==> src/rtl/emern_spi_pkg.sv <==
// Shared types and constants for the EMERN SPI host.
package emern_spi_pkg;

   localparam int BYTE_W = 8;

   // Mode 0: SCK idles low, data sampled on the rising edge.
   localparam logic CPOL = 1'b0;
   localparam logic CPHA = 1'b0;

   typedef enum logic [2:0] {
      IDLE,
      WAIT_SYNC,
      SETUP,
      SHIFT,
      NEXT,
      HOLD,
      GAP
   } state_e;

endpackage

==> src/rtl/emern_sync_edge.sv <==
// Two-flop synchronizer with a rising-edge detect on the synchronized level.
module emern_sync_edge (
   input  logic clk,
   input  logic rst_n,
   input  logic d,
   output logic rise
);

   logic meta_q, meta_d;
   logic sync_q, sync_d;
   logic prev_q, prev_d;

   always_comb begin
      meta_d = d;
      sync_d = meta_q;
      prev_d = sync_q;
   end

   always_ff @(posedge clk or negedge rst_n) begin
      if (!rst_n) begin
         meta_q <= 1'b0;
         sync_q <= 1'b0;
         prev_q <= 1'b0;
      end else begin
         meta_q <= meta_d;
         sync_q <= sync_d;
         prev_q <= prev_d;
      end
   end

   assign rise = sync_q & ~prev_q;

endmodule

==> src/rtl/emern_spi_host.sv <==
// SPI mode-0 master: frames a valid/ready byte stream into CS-delimited transfers,
// optionally waiting for a GPU INT rising edge before starting a frame.
module emern_spi_host
   import emern_spi_pkg::*;
#(
   parameter int CLK_DIV  = 4,
   parameter int CS_SETUP = 2,
   parameter int CS_HOLD  = 2,
   parameter int CS_IDLE  = 2
) (
   input  logic              clk,
   input  logic              rst_n,
   input  logic [BYTE_W-1:0] tx_data,
   input  logic              tx_valid,
   input  logic              tx_last,
   input  logic              tx_sync,
   output logic              tx_ready,
   output logic [BYTE_W-1:0] rx_data,
   output logic              rx_valid,
   output logic              busy,
   output logic              cs_n,
   output logic              sck,
   output logic              mosi,
   input  logic              miso,
   input  logic              int_in
);

   localparam int CNT_W = 16;
   // The first low phase of bit 7 counts towards the CS setup time, so SETUP
   // itself only covers the remaining half-periods (possibly none).
   localparam int SETUP_CYC = (CS_SETUP - 1) * CLK_DIV;

   localparam logic [CNT_W-1:0] ONE      = CNT_W'(1);
   localparam logic [CNT_W-1:0] HALF_LD  = CNT_W'(CLK_DIV - 1);
   localparam logic [CNT_W-1:0] SETUP_LD = CNT_W'(SETUP_CYC - 1);
   localparam logic [CNT_W-1:0] HOLD_LD  = CNT_W'(CS_HOLD * CLK_DIV - 1);
   localparam logic [CNT_W-1:0] GAP_LD   = CNT_W'(CS_IDLE * CLK_DIV - 1);
   localparam state_e           FIRST_ST = (SETUP_CYC > 0) ? SETUP : SHIFT;
   localparam logic [CNT_W-1:0] FIRST_LD = (SETUP_CYC > 0) ? SETUP_LD : HALF_LD;

   state_e            state_q, state_d;
   logic [CNT_W-1:0]  cnt_q, cnt_d;
   logic [2:0]        bit_q, bit_d;
   logic [6:0]        tx_sh_q, tx_sh_d;
   logic [BYTE_W-1:0] rx_sh_q, rx_sh_d;
   logic              last_q, last_d;
   logic              cs_n_q, cs_n_d;
   logic              sck_q, sck_d;
   logic              mosi_q, mosi_d;
   logic [BYTE_W-1:0] rx_data_q, rx_data_d;
   logic              rx_valid_q, rx_valid_d;
   logic              cnt_zero;
   logic              int_rise;

   emern_sync_edge u_int_sync (
      .clk   (clk),
      .rst_n (rst_n),
      .d     (int_in),
      .rise  (int_rise)
   );

   assign cnt_zero = (cnt_q == '0);
   assign tx_ready = (state_q == IDLE) || (state_q == NEXT);
   assign busy     = (state_q != IDLE);

   always_comb begin
      state_d    = state_q;
      cnt_d      = cnt_q;
      bit_d      = bit_q;
      tx_sh_d    = tx_sh_q;
      rx_sh_d    = rx_sh_q;
      last_d     = last_q;
      cs_n_d     = cs_n_q;
      sck_d      = sck_q;
      mosi_d     = mosi_q;
      rx_data_d  = rx_data_q;
      rx_valid_d = 1'b0;
      case (state_q)
         IDLE: begin
            if (tx_valid) begin
               tx_sh_d = tx_data[6:0];
               mosi_d  = tx_data[7];
               last_d  = tx_last;
               bit_d   = 3'd7;
               if (tx_sync) begin
                  state_d = WAIT_SYNC;
               end else begin
                  cs_n_d  = 1'b0;
                  state_d = FIRST_ST;
                  cnt_d   = FIRST_LD;
               end
            end
         end
         WAIT_SYNC: begin
            if (int_rise) begin
               cs_n_d  = 1'b0;
               state_d = FIRST_ST;
               cnt_d   = FIRST_LD;
            end
         end
         SETUP: begin
            if (cnt_zero) begin
               state_d = SHIFT;
               cnt_d   = HALF_LD;
            end else begin
               cnt_d = cnt_q - ONE;
            end
         end
         SHIFT: begin
            if (!cnt_zero) begin
               cnt_d = cnt_q - ONE;
            end else begin
               cnt_d = HALF_LD;
               if (!sck_q) begin
                  sck_d   = 1'b1;
                  rx_sh_d = {rx_sh_q[6:0], miso};
               end else begin
                  sck_d = 1'b0;
                  if (bit_q == 3'd0) begin
                     rx_data_d  = rx_sh_q;
                     rx_valid_d = 1'b1;
                     if (last_q) begin
                        state_d = HOLD;
                        cnt_d   = HOLD_LD;
                     end else begin
                        state_d = NEXT;
                     end
                  end else begin
                     bit_d   = bit_q - 3'd1;
                     mosi_d  = tx_sh_q[6];
                     tx_sh_d = {tx_sh_q[5:0], 1'b0};
                  end
               end
            end
         end
         NEXT: begin
            if (tx_valid) begin
               tx_sh_d = tx_data[6:0];
               mosi_d  = tx_data[7];
               last_d  = tx_last;
               bit_d   = 3'd7;
               state_d = SHIFT;
               cnt_d   = HALF_LD;
            end
         end
         HOLD: begin
            if (cnt_zero) begin
               cs_n_d  = 1'b1;
               mosi_d  = 1'b0;
               state_d = GAP;
               cnt_d   = GAP_LD;
            end else begin
               cnt_d = cnt_q - ONE;
            end
         end
         GAP: begin
            if (cnt_zero) begin
               state_d = IDLE;
            end else begin
               cnt_d = cnt_q - ONE;
            end
         end
         default: state_d = IDLE;
      endcase
   end

   always_ff @(posedge clk or negedge rst_n) begin
      if (!rst_n) begin
         state_q    <= IDLE;
         cnt_q      <= '0;
         bit_q      <= 3'd7;
         tx_sh_q    <= '0;
         rx_sh_q    <= '0;
         last_q     <= 1'b0;
         cs_n_q     <= 1'b1;
         sck_q      <= CPOL;
         mosi_q     <= 1'b0;
         rx_data_q  <= '0;
         rx_valid_q <= 1'b0;
      end else begin
         state_q    <= state_d;
         cnt_q      <= cnt_d;
         bit_q      <= bit_d;
         tx_sh_q    <= tx_sh_d;
         rx_sh_q    <= rx_sh_d;
         last_q     <= last_d;
         cs_n_q     <= cs_n_d;
         sck_q      <= sck_d;
         mosi_q     <= mosi_d;
         rx_data_q  <= rx_data_d;
         rx_valid_q <= rx_valid_d;
      end
   end

   assign cs_n     = cs_n_q;
   assign sck      = sck_q;
   assign mosi     = mosi_q;
   assign rx_data  = rx_data_q;
   assign rx_valid = rx_valid_q;

endmodule

==> config.mk <==
export PLATFORM = ihp-sg13g2
export DESIGN_NAME = emern_spi_host
export DESIGN_NICKNAME = d
export VERILOG_FILES = /design/src/rtl/emern_spi_pkg.sv /design/src/rtl/emern_sync_edge.sv /design/src/rtl/emern_spi_host.sv
export SDC_FILE = /design/constraint.sdc
export NUM_CORES = 1
export LEC_CHECK = 0
export BUFFER_PORTS_ARGS = -buffer_cell sg13g2_buf_2
export CORE_ASPECT_RATIO = 0.7
export CORE_MARGIN = 20
export CORE_UTILIZATION = 25
export DETAILED_ROUTE_END_ITERATION = 7
export PLACE_DENSITY = 0.37
export SLEW_MARGIN = 20
export SYNTH_ARGS = -nofsm -noshare
export SYNTH_HDL_FRONTEND = slang
export SYNTH_HIERARCHICAL = 1
export SYNTH_SLANG_ARGS = --single-unit
==> constraint.sdc <==
create_clock -name clk -period 2.09 [get_ports clk]
set_clock_uncertainty 0.15 [all_clocks]
set_input_delay 0 -clock clk [delete_from_list [all_inputs] [get_ports clk]]
set_output_delay 0 -clock clk [all_outputs]
set_load 0.02 [all_outputs]
==> qor.csv, run 1 <==
metric;value;unit
wl_per_cell;28.0;um
p_comb_share;21.9;%
clk_pin_slew;30;ps
power.clock.fraction;19.0;%
cp-start-kind;register;
synth_comb_area_leader;simple AND/OR/NAND/NOR gates;
slew_headroom;84.6;%
drt-total-wl;10000;um
dr.pass1.iters;4;
min_path_cells;0;
drive_gt1_share;11.7;%
rsz0062_at_grt;no;
r2r_end;mosi;
die_w;209;um
hp-start;u_int_sync/meta_q;
port_buffers;28;
core;19100;um^2
pwr-share-seq;59.1;%
worstPathArrival;1870;ps
post-route-period-util;93.9;%
hold_end;u_int_sync/prev_d;
tns;0;ps
layout_min_cycle_time;1960;ps
r2r_cells;7;
numCtsBuffers;9;
n_fill_cell;1269;
avgSynthCellArea;17.1;um^2
drv_fanout;0;
rows;30;
endpoint_kind;register;
whs;47.6;ps
ctsHtreeMaxLevel;3;
layout_common_cells;53 x dfrbpq_1, 37 x o21ai_1, 28 x buf_2;
synth_nets;305;
route.detailed.drc;0;
ys_ff_latch;53;
switching_share;25.4;%
synth.area.mux_share;6.57;%
track_usage;4.37;%
syn_inst;290;
final_common_cell;dfrbpq_1;
io_pins;29;
worstSkewPairLatency;180;ps
drtIter0Drc;78;
synth_cell_types;30;
grt_pass1_wl;15800;um
synth.yosys.seq_area_share;52.2;%
cts_tree;built;
nNetsFinal;372;
outcome;finished, final reports clean;
vias_per_cell;6.35;
grt_max_degree;9;
intPower;2.29;mW
r2r_start;cnt_q[1];
max_freq;510;MHz
overflow;0;
hold_path_class;reg2reg;
tap_cells;0;
synthSimpleGateAreaFrac;21.2;%
p_leak;857;nW
switchingPower;0.779;mW
clock_sinks;53;
synth_area;4970;um^2
cp.required;2000;ps
maxCapViolCount;0;
cts_root_buf;buf_8;
tightest_slew;386;ps
power.density;530;nW/um^2
die_h;158;um
diodes;0;
vdd_drop_max;7040;uV
setup_viol;0;
yosysWarnings;4;
synth_xor_area_share;0.584;%
crit_path_max_fanout;8;
synth_compound_area_share;15.1;%
dieArea;32900;um^2
cts_buffer_depth;2;
cts_resized;0;
finalMaxSlewViolations;0;
initial_core_util;26.1;%
synth-main-ff-cell;dfrbpq_1;
drtAntennaViolNets;0;
hold_violations;0;
critPathKind;reg2reg;
antenna_found_initial;0;
gp_congestion;0.484;
grt_pass1_vias;2546;
syn2layout_area_growth;16.5;%
place_hpwl;7610;um
num_vias;2275;
rrSetupSlack;130;ps
what timing repair did:
action,4_1_cts,5_1_grt
hold buffers,15,0
setup buffers,0,0
endpoints found under the hold margin,15,0
worst max path at each step:
stage / from / to / cells after the start
finish: cnt_q[1] / mosi / 7
global route: cnt_q[1] / mosi / 7
CTS: cnt_q[1] / mosi / 7
detailed placement: cnt_q[1] / cnt_q[12] / 7
global placement: cnt_q[1] / cnt_q[13] / 7
floorplan: cnt_q[0] / bit_q[0] / 9
registers in the layout, summed over array words and instances, names as in the netlist, 3 cells and up:
signal   count
tx_sh_q      7
rx_sh_q      8
cnt_q       16
rx_data      8
bit_q        3
state_q      3
metrics by stage:
stage / setup slack (ps) / cells / power (mW) / util [%] / cell area (um^2)
after detailed placement: 281 / 331 / 2.47 / 27.9 / 5320
final: 129 / 358 / 3.07 / 30.4 / 5790
after CTS: 139 / 358 / 3.09 / 30.4 / 5790
after floorplan: 466 / 290 / 2.26 / - / 4970
after global routing: 55.5 / 358 / 3.23 / 30.4 / 5790
after global placement: 314 / 331 / 2.50 / 27.9 / 5320
synthesized netlist by cell type (5+ instances only):
cell type	count	area [um^2]
dfrbpq_1	53	2600
o21ai_1	37	336
inv_1	20	109
nand2_1	20	145
nand2b_1	19	172
mux2_1	18	327
a21o_1	12	152
buf_1	12	87.1
nor2_1	12	87.1
nand3_1	11	99.8
a21oi_1	10	90.7
a22oi_1	9	97.6
nor2b_1	7	63.5
nor3_1	6	54.4
a221oi_1	5	72.6
and2_1	5	45.4
or4_1	5	72.6
power groups by stage:
stage	sequential [mW]	clock (mW)	combinational, mW
CTS	1.81	0.601	0.676
global route	1.83	0.639	0.759
finish	1.81	0.583	0.670
global placement	1.83	0	0.666
detailed placement	1.82	0	0.648
floorplan	1.79	0	0.473
cells by family (layout without fill, tap and decap cells):
logic type,Yosys count,count (layout)
AND/OR/NAND/NOR,110,110
AO/OA/AOI/OAI,73,73
flip-flops,53,53
buffers and inverters,34,102
multiplexers,18,18
XOR/XNOR,2,2
critical path, cell delays in order, from the launching register on:
cell	delay, ps
dfrbpq_1	210
or4_1	260
buf_1	160
or4_1	320
nor2_1	170
a21o_1	150
a21oi_1	60
dlygate4sd3_1	370
layout make-up:
type	count	area, um^2	share of cell area (%)
Clock buffer	9	212	3.67
Clock inverter	3	16.3	0.282
Inverter	20	109	1.88
Multi-Input combinational cell	203	2160	37.3
Timing Repair Buffer	70	695	12.0
Sequential cell	53	2600	44.8
metal layers:
layer,GRT usage (%),wire length [um],vias to the layer above
Metal1,-,-,1199
Metal2,8.91,4500,1058
Metal3,8.56,5440,16
Metal4,0,89,2
Metal5,0,7,-
Power figures use the tool's default switching activity.
==> inputs of run 2 (changes only) <==
==> constraint.sdc (replaced) <==
create_clock -name clk -period 2.09 [get_ports clk]
set_clock_uncertainty 0.15 [all_clocks]
set_input_delay 0.418 -clock clk [delete_from_list [all_inputs] [get_ports clk]]
set_output_delay 0.418 -clock clk [all_outputs]
set_load 0.02 [all_outputs]
==> qor.csv, run 2 (same netlist as run 1, synthesis figures left out) <==
metric;value;unit
outcome;finished, final reports clean;
switchingPower;0.784;mW
port_buffers;28;
hp-start;u_int_sync/meta_q;
slew_headroom;85.1;%
max_freq;556;MHz
worstSkewPairLatency;180;ps
cts_buffer_depth;2;
cts_hold_buf;0;
numCtsBuffers;9;
grt_max_degree;9;
ctsHtreeMaxLevel;3;
pwr-share-seq;59.2;%
cts_setup_buffers;0;
crit_chain;or4_1 > buf_1 > or4_1 > o21ai_1 > buf_1 > a21o_1 > a21o_1;
layout_min_cycle_time;1800;ps
syn2layout_area_growth;11.6;%
setup_viol;0;
tightest_slew;373;ps
die_w;209;um
r2r_cells;7;
vdd_drop_max;2420;uV
post-route-period-util;86.0;%
num_vias;2232;
power.density;549;nW/um^2
place_hpwl;7650;um
intPower;2.26;mW
switching_share;25.7;%
finalMaxSlewViolations;0;
crit_buf_inv;2;
p_leak;864;nW
regMostFlops;cnt_q;
power.clock.fraction;19.2;%
dr.pass1.iters;4;
route.detailed.drc;0;
io_pins;29;
grt_pass1_wl;15900;um
tns;0;ps
p_comb_share;21.6;%
path_delay_family;simple AND/OR/NAND/NOR gates;
worstPathArrival;1710;ps
cp.required;2010;ps
cts_root_buf;buf_8;
dieArea;32900;um^2
hold_end;u_int_sync/prev_d;
hold_violations;0;
drt-total-wl;10100;um
maxCapViolCount;0;
critPathKind;reg2reg;
clk_pin_slew;30;ps
cts_resized;0;
r2r_end;bit_q[1];
r2r_start;cnt_q[0];
nNetsFinal;357;
track_usage;4.38;%
antenna_found_initial;0;
cp-start-kind;register;
dpl_cell_area;5320;um^2
gp_congestion;0.487;
largest_reg_flops;16;
overflow;0;
drv_fanout;0;
crit_path_max_fanout;8;
diodes;0;
final_common_cell;dfrbpq_1;
slowest_stage;or4_1;
endpoint_kind;register;
rows;30;
drtAntennaViolNets;0;
die_h;158;um
vias_per_cell;6.51;
initial_core_util;26.1;%
wl_per_cell;29.3;um
core;19100;um^2
slowest_delay;320;ps
finalInstanceArea;5550;um^2
min_path_cells;0;
tap_cells;0;
clock_sinks;53;
rsz0062_at_grt;no;
drtIter0Drc;103;
layout_common_cells;53 x dfrbpq_1, 37 x o21ai_1, 30 x buf_2;
grt_pass1_vias;2433;
rrSetupSlack;290;ps
drive_gt1_share;12.8;%
hold_path_class;reg2reg;
cts_tree;built;
-- run 2: changes by cell type in the layout (fill, tap and decap cells not counted), sizes merged --
cell / previous run / this run
dlygate4sd3: 15 / 0
-- run 2: routing by layer --
layer	vias up	global-route usage, %	part of all wire (%)	routed length [um]
Metal5	-	0	0	0
Metal4	0	0	0.74	74
Metal3	12	8.59	55	5550
Metal2	1048	8.91	44	4440
Metal1	1172	-	-	-
-- run 2: worst register-to-register path, stage by stage (launching register included) --
cell,delay (ps)
dfrbpq_1,210
or4_1,260
buf_1,160
or4_1,320
o21ai_1,170
buf_1,210
a21o_1,150
a21o_1,60
-- run 2: power groups by stage --
stage / combinational (mW) / clock [mW] / sequential, mW
after CTS: 0.657 / 0.609 / 1.81
after detailed placement: 0.657 / 0 / 1.82
after floorplan: 0.473 / 0 / 1.79
final: 0.657 / 0.586 / 1.80
after global routing: 0.743 / 0.644 / 1.83
after global placement: 0.669 / 0 / 1.83
-- run 2: final cells by class --
| type | instances | area (um^2) |
|---|---|---|
| Clock buffer | 9 | 212 |
| Clock inverter | 3 | 16.3 |
| Fill cell | 1299 | 13500 |
| Inverter | 20 | 109 |
| Multi-Input combinational cell | 203 | 2160 |
| Sequential cell | 53 | 2600 |
| Timing Repair Buffer | 55 | 454 |
-- run 2: worst max path at each step --
| stage | from | end | slack [ps] | cells past startpoint |
|---|---|---|---|---|
| 3_5_place_dp | cnt_q[0] | bit_q[2] | 300 | 7 |
| 5_1_grt | cnt_q[0] | bit_q[1] | 150 | 7 |
| 4_1_cts | cnt_q[0] | bit_q[1] | 280 | 7 |
| 2_1_floorplan | cnt_q[0] | bit_q[0] | 470 | 9 |
| 6_report | cnt_q[0] | bit_q[1] | 290 | 7 |
| 3_3_place_gp | cnt_q[1] | bit_q[1] | 300 | 7 |
-- run 2: stage by stage --
step                      hold slack, ps  setup slack (ps)  utilization (%)  power, mW  cells
after floorplan                     33.6               466                -       2.26    290
after global placement              36.7               296             27.9       2.50    331
after detailed placement            36.3               296             27.9       2.47    331
after CTS                           45.9               285             29.1       3.07    343
after global routing                49.9               155             29.1       3.22    343
final                               43.7               293             29.1       3.05    343
==> inputs of run 3 (changes only) <==
CORE_UTILIZATION = 40   (was 25)
PLACE_DENSITY = 0.55   (was 0.37)
==> qor.csv, run 3 (same netlist as run 1, synthesis figures left out) <==
metric;value;unit
cts_resized;0;
place_ws;308;ps
hold_end;u_int_sync/prev_d;
route.detailed.drc;0;
tightest_slew;393;ps
drive_gt1_share;13.1;%
cts_setup_buffers;0;
intPower;2.10;mW
switchingPower;0.732;mW
layout_common_cells;53 x dfrbpq_1, 37 x o21ai_1, 31 x buf_2;
finalCoreUtilization;47.3;%
startpoint;state_q[0];
rsz0062_at_grt;no;
die_w;173;um
rrSetupSlack;320;ps
dieArea;23100;um^2
numCtsBuffers;9;
pwr-share-seq;63.6;%
setup_viol;0;
cp-start-kind;register;
cts_root_buf;buf_4;
p_comb_share;22.5;%
dpl_cell_area;5320;um^2
die_h;133;um
drv_fanout;0;
syn2layout_area_growth;10.0;%
ctsHtreeMaxLevel;3;
port_buffers;28;
outcome;finished, final reports clean;
finalInstanceArea;5470;um^2
crit_path_max_fanout;8;
vias_per_cell;6.43;
gp_congestion;0.494;
cts_tree;built;
regMostFlops;cnt_q;
cts_hold_buf;0;
worstPathArrival;1210;ps
hold_violations;0;
critPathKind;reg2out;
initial_core_util;43.0;%
clock_sinks;53;
place_hpwl;6760;um
cts_buffer_depth;2;
r2r_start;cnt_q[0];
routed-wl-metal4;36;um
grt_pass1_wl;14600;um
maxCapViolCount;0;
tns;0;ps
regArea;2600;um^2
drtAntennaViolNets;0;
wl_metal3;4840;um
r2r_cells;7;
final_common_cell;dfrbpq_1;
drt-total-wl;8930;um
max_freq;563;MHz
rows;23;
diodes;0;
cp.required;1520;ps
worstSkewPairLatency;240;ps
clk_pin_slew;50;ps
largest_reg_flops;16;
p_leak;404;nW
tap_cells;0;
grt_pass1_vias;2396;
hold_path_class;reg2reg;
min_path_cells;0;
finalMaxSlewViolations;0;
r2r_end;bit_q[2];
wl_per_cell;26.0;um
antenna_found_initial;0;
n_fill_cell;691;
multi_input_area;2160;um^2
track_usage;5.44;%
overflow;0;
vdd_drop_max;3810;uV
power.density;517;nW/um^2
nNetsFinal;357;
num_vias;2205;
drtIter0Drc;90;
wl_metal2;4060;um
endpoint_kind;output pin;
io_pins;29;
post-route-period-util;84.9;%
switching_share;25.9;%
slew_headroom;84.3;%
layout_min_cycle_time;1770;ps
dr.pass1.iters;4;
power.clock.fraction;13.8;%
worst_slack;315;ps
hp-start;u_int_sync/meta_q;
core;11600;um^2
grt_max_degree;9;
==> run 3: cell type report <==
cell class	count	share of cell area (%)
inverters	20	1.99
multi-input cells	203	39.5
clock inverters	3	0.299
repair buffers	55	8.33
clock buffers	9	2.39
flip-flops and latches	53	47.5
==> run 3: power by group through the flow <==
stage	registers, mW	logic (mW)	clock network (mW)
5_1_grt	1.82	0.720	0.436
6_report	1.80	0.638	0.392
3_3_place_gp	1.82	0.632	0
4_1_cts	1.80	0.637	0.403
3_5_place_dp	1.82	0.636	0
2_1_floorplan	1.79	0.473	0
==> run 3: worst max-delay path, cell delays in order (launching register included) <==
cell and delay [ps]:
dfrbpq_1 210, buf_1 160, or2_1 150, inv_1 150, buf_2 170, buf_2 120
==> run 3: per-layer routing <==
| metal | up-vias | part of all wire [%] | track usage, % |
|---|---|---|---|
| Metal1 | 1167 | - | - |
| Metal2 | 1026 | 45 | 11.4 |
| Metal3 | 12 | 54 | 10.4 |
| Metal4 | 0 | 0.40 | 0 |
| Metal5 | - | 0 | 0 |
==> run 3: worst max path at each step <==
stage,to,slack (ps),depth (start not counted)
after global routing,bit_q[2],140,7
after CTS,bit_q[1],290,7
after detailed placement,bit_q[2],310,7
after global placement,bit_q[1],320,7
final,tx_ready,320,5
after floorplan,bit_q[0],470,9
==> run 3: metrics by stage <==
stage                     hold slack [ps]  power, mW  std cells
after floorplan                      33.6       2.26        290
after global placement               43.3       2.45        331
after detailed placement             39.1       2.46        331
after CTS                            54.1       2.84        343
after global routing                 56.2       2.98        343
final                                52.0       2.83        343
